**src/rtl/dff_stim_pkg.sv**
```systemverilog
// Shared types and default constants for the flip-flop stimulus generator.
package dff_stim_pkg;

  typedef enum logic [1:0] {IDLE, RUN, DONE} stim_state_t;

  localparam logic [7:0] DEF_TAPS_8 = 8'hB8;
  localparam logic [7:0] DEF_SEED_8 = 8'h01;

endpackage

```
**src/rtl/dff_stim_lfsr_gen_lfsr_core.sv**
```systemverilog
// Fibonacci LFSR with seed load; an all-zero seed is swapped for the default
// so the register can never lock up.
module lfsr_core import dff_stim_pkg::*; #(
  parameter int              W            = 8,
  parameter logic [W-1:0]    TAPS         = DEF_TAPS_8,
  parameter logic [W-1:0]    SEED_DEFAULT = DEF_SEED_8
) (
  input  logic         clk,
  input  logic         rst,
  input  logic         load,
  input  logic [W-1:0] load_val,
  input  logic         step,
  output logic [W-1:0] state
);

  logic fb;

  assign fb = ^(state & TAPS);

  always_ff @(posedge clk) begin
    if (!rst) begin
      state <= SEED_DEFAULT;
    end else if (load) begin
      state <= (load_val == '0) ? SEED_DEFAULT : load_val;
    end else if (step) begin
      state <= {state[W-2:0], fb};
    end
  end

endmodule

```
**src/rtl/dff_stim_lfsr_gen.sv**
```systemverilog
// Burst-mode pseudo-random bit source feeding a d flip-flop, with hold,
// reseed and a one-cycle done pulse when the burst has been emitted.
module dff_stim_lfsr_gen import dff_stim_pkg::*; #(
  parameter int                 LFSR_W       = 8,
  parameter logic [LFSR_W-1:0]  TAPS         = DEF_TAPS_8,
  parameter logic [LFSR_W-1:0]  SEED_DEFAULT = DEF_SEED_8,
  parameter int                 CNT_W        = 16
) (
  input  logic              clk,
  input  logic              rst,
  input  logic              seed_load,
  input  logic [LFSR_W-1:0] seed,
  input  logic              start,
  input  logic [CNT_W-1:0]  burst_len,
  input  logic              hold,
  output logic              d_out,
  output logic              d_valid,
  output logic              busy,
  output logic              done
);

  stim_state_t       fsm_state, fsm_state_n;
  logic [CNT_W-1:0]  count, count_n;
  logic              d_out_n, d_valid_n, done_n;
  logic              lfsr_load, lfsr_step;
  logic [LFSR_W-1:0] lfsr;

  lfsr_core #(
    .W            (LFSR_W),
    .TAPS         (TAPS),
    .SEED_DEFAULT (SEED_DEFAULT)
  ) u_lfsr (
    .clk      (clk),
    .rst      (rst),
    .load     (lfsr_load),
    .load_val (seed),
    .step     (lfsr_step),
    .state    (lfsr)
  );

  // A seed loaded together with start lands in the LFSR before the first
  // RUN cycle, so the first emitted bit is the new seed's MSB.
  always_comb begin
    fsm_state_n = fsm_state;
    count_n     = count;
    d_out_n     = d_out;
    d_valid_n   = 1'b0;
    done_n      = 1'b0;
    lfsr_load   = 1'b0;
    lfsr_step   = 1'b0;
    case (fsm_state)
      IDLE: begin
        lfsr_load = seed_load;
        if (start) begin
          if (burst_len == '0) begin
            fsm_state_n = DONE;
          end else begin
            fsm_state_n = RUN;
            count_n     = burst_len;
          end
        end
      end
      RUN: begin
        if (!hold) begin
          d_out_n   = lfsr[LFSR_W-1];
          d_valid_n = 1'b1;
          lfsr_step = 1'b1;
          count_n   = count - CNT_W'(1);
          if (count == CNT_W'(1)) begin
            fsm_state_n = DONE;
          end
        end
      end
      DONE: begin
        done_n      = 1'b1;
        fsm_state_n = IDLE;
      end
      default: fsm_state_n = IDLE;
    endcase
  end

  always_ff @(posedge clk) begin
    if (!rst) begin
      fsm_state <= IDLE;
      count     <= '0;
      d_out     <= 1'b0;
      d_valid   <= 1'b0;
      done      <= 1'b0;
    end else begin
      fsm_state <= fsm_state_n;
      count     <= count_n;
      d_out     <= d_out_n;
      d_valid   <= d_valid_n;
      done      <= done_n;
    end
  end

  assign busy = (fsm_state == RUN);

endmodule

```
**config.mk**
```make
export PLATFORM = asap7
export DESIGN_NAME = dff_stim_lfsr_gen
export DESIGN_NICKNAME = d
export VERILOG_FILES = /design/src/rtl/dff_stim_pkg.sv /design/src/rtl/dff_stim_lfsr_gen_lfsr_core.sv /design/src/rtl/dff_stim_lfsr_gen.sv
export SDC_FILE = /design/constraint.sdc
export NUM_CORES = 1
export LEC_CHECK = 0
export ABC_AREA = 0
export BUFFER_PORTS_ARGS = -buffer_cell BUFx2_ASAP7_75t_R
export CAP_MARGIN = 20
export CORE_MARGIN = 1
export CORE_UTILIZATION = 50
export CORNER = BC
export CTS_CLUSTER_DIAMETER = 15
export DETAILED_ROUTE_END_ITERATION = 6
export GPL_ROUTABILITY_DRIVEN = 1
export PLACE_DENSITY = 0.84
export SYNTH_ARGS = -nofsm -noshare
export SYNTH_HDL_FRONTEND = slang
export SYNTH_HIERARCHICAL = 1
export SYNTH_MINIMUM_KEEP_SIZE = 0
export SYNTH_SLANG_ARGS = --single-unit
```
**constraint.sdc**
```tcl
# times in ps, capacitances in fF
create_clock -name clk -period 240 [get_ports clk]
set_input_delay 12 -clock clk [delete_from_list [all_inputs] [get_ports clk]]
set_output_delay 12 -clock clk [all_outputs]
set_load 1 [all_outputs]
```
==> results of run 1 <==
worst reg2reg max path, stage delays in order, from the launching register on:
cell	delay, ps
DFFHQNx1	73
INVx8	15
OR5x1	45
AND2x4	29
OA211x2	34
AOI211x1	11
path summary, 6_finish.rpt:
| check | start | to | slack [ps] | cells after the start |
|---|---|---|---|---|
| setup / recovery | fsm_state[0]$_SDFFE_PN0P_ | count[9]$_SDFFE_PN0P_ | 21 | 5 |
| hold / removal | burst_len[1] | count[1]$_SDFFE_PN0P_ | 3 | 4 |
| setup reg to reg | fsm_state[0]$_SDFFE_PN0P_ | count[9]$_SDFFE_PN0P_ | 21 | 5 |
| hold reg to reg | count[9]$_SDFFE_PN0P_ | count[9]$_SDFFE_PN0P_ | 47 | 1 |
metal layers:
layer / share of wire [%] / vias up / wire length (um)
M1: - / 891 / -
M2: 37 / 1168 / 200
M3: 48 / 140 / 259
M4: 8.6 / 34 / 46
M5: 5.9 / 0 / 32
M6: 0 / 0 / 0
M7: 0 / - / 0
sequential cells by signal, summed over array words and instances, names as in the netlist:
name / flops
fsm_state: 2
u_lfsr/state: 8
d_valid: 1
count: 16
d_out: 1
done: 1
through the flow:
stage                     util (%)  instance area [sq um]  power [mW]
after global placement        57.1                   30.8       0.461
after global routing          59.0                   31.8       0.582
after floorplan                  -                   27.9       0.436
after detailed placement      57.1                   30.8       0.462
final                         59.0                   31.8       0.565
after CTS                     59.0                   31.8       0.564
cells in the final DEF, fill, tap and decap left out, types with 3 or more instances in the layout:
cell type   n
OR4x1       6
AND2x2     17
AOI21x1     7
AO32x1      6
AND4x1     11
OA21x2      4
NOR2x1      7
OA211x2    14
INVx1      18
AO21x1     24
OR3x1       7
AOI211x1    5
AO22x1      3
XOR2x2      4
NAND2x1    17
AND3x1     15
DFFHQNx1   29
BUFx3       5
BUFx2      45
what timing repair did:
item                      in CTS  in global routing
hold buffers                   7                  0
gates resized for setup        0                  0
hold endpoints to repair       7                  0
power by group through the flow:
stage	clock, mW	combinational [mW]	sequential [mW]
2_1_floorplan	0	0.198	0.238
3_3_place_gp	0	0.216	0.245
3_5_place_dp	0	0.217	0.245
4_1_cts	0.106	0.220	0.239
5_1_grt	0.111	0.230	0.240
6_report	0.105	0.221	0.239
final cells by class:
type                    count  area [sq um]
inverters                  22          1.12
clock buffers               7         0.554
multi-input cells         162          16.9
repair buffers             44          3.28
well taps                  54          1.57
fillers                   306          22.1
flip-flops and latches     29          8.46
==> results_dict.tcl, run 1 <==
set metrics [dict create \
    status "finished, final reports clean" \
    via_per_inst 7.02 \
    rows 27 \
    routed-via-count 2233 \
    syn_area_per_cell_sq_um 0.122 \
    routed_wl_um 538 \
    yosysWarnings 33 \
    clockBufferDepth 2 \
    slew_violations 0 \
    dp_hpwl_um 398 \
    wl_per_cell_um 1.69 \
    grt_setup_unrepaired "no" \
    cp_slowest_stage_delay_ps 73 \
    gr-usage-m2_pct 16.7 \
    crit_family "simple AND/OR/NAND/NOR gates" \
    powerDensity_nw_per_um2 17800 \
    path_clk_slew_ps 20 \
    postRouteAntennaNets 0 \
    skew_ps 2.42 \
    endpoint_kind "flop" \
    grt_util_m4_pct 2.50 \
    combPwrFrac_pct 39.1 \
    cp_cell_sequence "INVx8 > OR5x1 > AND2x4 > OA211x2 > AOI211x1" \
    critPathRequiredTime_ps 264 \
    cp_slowest_cell "DFFHQNx1" \
    use_m3_pct 15.1 \
    initial_core_util_pct 51.7 \
    relSlewSlack_pct 74.7 \
    grt_usage_pct 7.73 \
    vdd_drop_max_mv 3.59 \
    holdWs_ps 2.92 \
    grt_overflow 0 \
    period_needed_ps 219 \
    drive_above_1_share_pct 37.9 \
    io_pins 33 \
    numCtsBuffers 5 \
    core_sq_um 53.9 \
    dr.pass1.iters 4 \
    cts_tree "done" \
    setup_slack_ps 20.9 \
    pre_cts_ws_ps 27.2 \
    cts_root_buf "BUFx2" \
    htreeDepth 2 \
    power.clock.fraction_pct 18.6 \
    worst_slew_pin_slew_ps 81.1 \
    internal-power_mw 0.370 \
    synth_cells 228 \
    dieArea_sq_um 89.6 \
    grt_pass1_vias 2133 \
    grt_most_used_layer "M2" \
    fin_crit_sh_pct 91.3 \
    crit_fanout 17 \
    clk_latency_ps 37 \
    fmax_mhz 4560 \
    finalHoldViolations 0 \
    max-cap-violations 0 \
    cts_setup_buffers 0 \
    io_buffers 32 \
    hp-class "input pin to flop" \
    switching_share_pct 34.5 \
    clock_sinks 29 \
    worstSetupPathType "flop to flop" \
    nets 293 \
    p_seq_share_pct 42.2 \
    die_h_um 9.47 \
    drtIter0Drc 45 \
    synth_area_sq_um 27.9 \
    num_antenna_cells 0 \
    grt_max_degree 29 \
    startpoint_type "flop" \
    crit_buf_inv 1 \
    cp.arrival_ps 243 \
    synth_fp_nets 257 \
    power_leakage_nw 19.7 \
    gp_congestion 0.552 \
    setup_viol 0 \
    final_cells 318 \
    grt_pass1_wl_um 888 \
    fin_setup_tns_ps 0 \
    placed_cells 304 \
    p_sw_mw 0.195 \
    die_w_um 9.47 \
    drc 0 \
    syn_to_final_growth_pct 14.2 \
]
No activity file was read; power rests on OpenSTA's default activity.
==> run 2, diff against run 1 <==
Settings changed: ABC_CLOCK_PERIOD_IN_PS set to 240, CELL_PAD_IN_SITES_DETAIL_PLACEMENT set to 1, CELL_PAD_IN_SITES_GLOBAL_PLACEMENT set to 1, CORE_UTILIZATION 50 to 45, PLACE_DENSITY 0.84 to 0.93.
==> run 2 against run 1 <==
  * Sequential share of layout area decreased by 0.22 points
  * Critical path depth stayed put
  * Utilization shrank 4.8 points
  * Design area increased by 0.82%
  * Largest power group unchanged
  * Worst hold slack lost 1.5 ps
==> results_dict.tcl, run 2 (synthesis results as in run 1) <==
set metrics [dict create \
    fin_area_sq_um 32.1 \
    fin_crit_sh_pct 92.2 \
    drc 0 \
    via_per_inst 7.21 \
    fmax_mhz 4520 \
    fin_setup_tns_ps 0 \
    crit_buf_inv 1 \
    endpoint_kind "flop" \
    multi_input_area_sq_um 16.9 \
    largest_register_ffs 16 \
    cp_slowest_cell "DFFHQNx1" \
    grt_pass1_wl_um 995 \
    wl_m2_um 231 \
    slew_violations 0 \
    grt_max_degree 29 \
    cts_root_buf "BUFx2" \
    p_seq_share_pct 40.2 \
    cp_cell_sequence "INVx8 > OR5x1 > AND2x4 > OA211x2 > AOI211x1" \
    dieArea_sq_um 97.4 \
    htreeDepth 2 \
    cp_slowest_stage_delay_ps 73 \
    power.clock.fraction_pct 21.4 \
    dr_wl_m4_um 50 \
    initial_core_util_pct 47.1 \
    core_sq_um 59.2 \
    combPwrFrac_pct 38.3 \
    drive_above_1_share_pct 38.1 \
    finish.utilization_pct 54.2 \
    clock_sinks 29 \
    grt_overflow 0 \
    critPathRequiredTime_ps 265 \
    crit_family "flip-flops" \
    die_h_um 9.87 \
    routed-via-count 2313 \
    wl_per_cell_um 1.93 \
    routed_wl_um 620 \
    cp.arrival_ps 246 \
    grt_usage_pct 7.85 \
    skew_ps 2.92 \
    mostFrequentLayoutCells "44 x BUFx2, 29 x DFFHQNx1, 24 x AO21x1" \
    reg_top3 "count (16), u_lfsr/state (8), fsm_state (2)" \
    io_buffers 32 \
    worstSetupPathType "flop to flop" \
    cts_tree "done" \
    p_sw_mw 0.204 \
    drtIter0Drc 36 \
    io_pins 33 \
    gp_congestion 0.555 \
    fill_cells 433 \
    die_w_um 9.87 \
    crit_fanout 17 \
    cts_hold_buf 7 \
    regMostFlops "count" \
    power_leakage_nw 20.0 \
    syn_to_final_growth_pct 15.2 \
    powerDensity_nw_per_um2 18400 \
    relSlewSlack_pct 74.4 \
    cts_setup_buffers 0 \
    rows 28 \
    layout_commonest_cell "BUFx2" \
    hp-class "input pin to flop" \
    setup_slack_ps 18.8 \
    grt_setup_unrepaired "no" \
    status "finished, final reports clean" \
    wl_m3_um 307 \
    internal-power_mw 0.386 \
    switching_share_pct 34.6 \
    vdd_drop_max_mv 3.35 \
    clk_latency_ps 37 \
    postRouteAntennaNets 0 \
    clockBufferDepth 2 \
    max-cap-violations 0 \
    seqCellArea_sq_um 8.46 \
    holdWs_ps 1.38 \
    path_clk_slew_ps 23 \
    startpoint_type "flop" \
    dp_hpwl_um 442 \
    pre_cts_ws_ps 27.1 \
    cts_resized 0 \
    grt_pass1_vias 2235 \
    setup_viol 0 \
    num_antenna_cells 0 \
    nets 294 \
    worst_slew_pin_slew_ps 81.8 \
    period_needed_ps 221 \
    place_area_sq_um 30.9 \
    dr.pass1.iters 3 \
    numCtsBuffers 5 \
    finalHoldViolations 0 \
]
run 2: cell types whose count changed in the layout (fill, tap and decap cells not counted), sizes merged:
cell	previous run	this run
INV	22	23
run 2: final cells by class:
class                      instances  share of cell area, %
sequential                        29                   26.3
tap                               56                   5.09
clock inverter                     1                  0.227
multi-input combinational        162                   52.5
clock buffer                       6                   1.86
timing repair buffer              45                   10.5
inverter                          22                   3.50
run 2: path summary, 6_finish.rpt:
check,start,to,slack (ps),cells after the start
worst min-delay path,burst_len[1],count[1]$_SDFFE_PN0P_,1,4
worst min register to register,count[9]$_SDFFE_PN0P_,count[9]$_SDFFE_PN0P_,48,1
worst max-delay path,fsm_state[0]$_SDFFE_PN0P_,count[9]$_SDFFE_PN0P_,19,5
worst max register to register,fsm_state[0]$_SDFFE_PN0P_,count[9]$_SDFFE_PN0P_,19,5
run 2: routing by layer:
metal | part of all wire [%] | vias to the layer above | track usage (%)
M6 | 0 | 0 | 0
M4 | 8.1 | 36 | 1.94
M3 | 50 | 122 | 16.1
M5 | 4.8 | 0 | 3.27
M2 | 37 | 1262 | 16.8
M7 | 0 | - | 0
M1 | - | 893 | -
run 2: worst register-to-register path: cells and delay by family (launching register included):
kind,cells,stage delay (ps)
AND/OR/NAND/NOR,2,74
flip-flops,1,73
AO/OA/AOI/OAI,2,46
buffers and inverters,1,15
run 2: power by group through the flow:
stage	clock [mW]	combinational [mW]	sequential, mW
2_1_floorplan	0	0.198	0.238
3_3_place_gp	0	0.219	0.244
3_5_place_dp	0	0.221	0.244
4_1_cts	0.126	0.225	0.237
5_1_grt	0.131	0.234	0.239
6_report	0.127	0.226	0.237
run 2: metrics by stage:
step           instances  total power, mW
2_1_floorplan        228            0.436
3_3_place_gp         307            0.463
3_5_place_dp         307            0.466
4_1_cts              321            0.588
5_1_grt              321            0.605
6_report             321            0.590
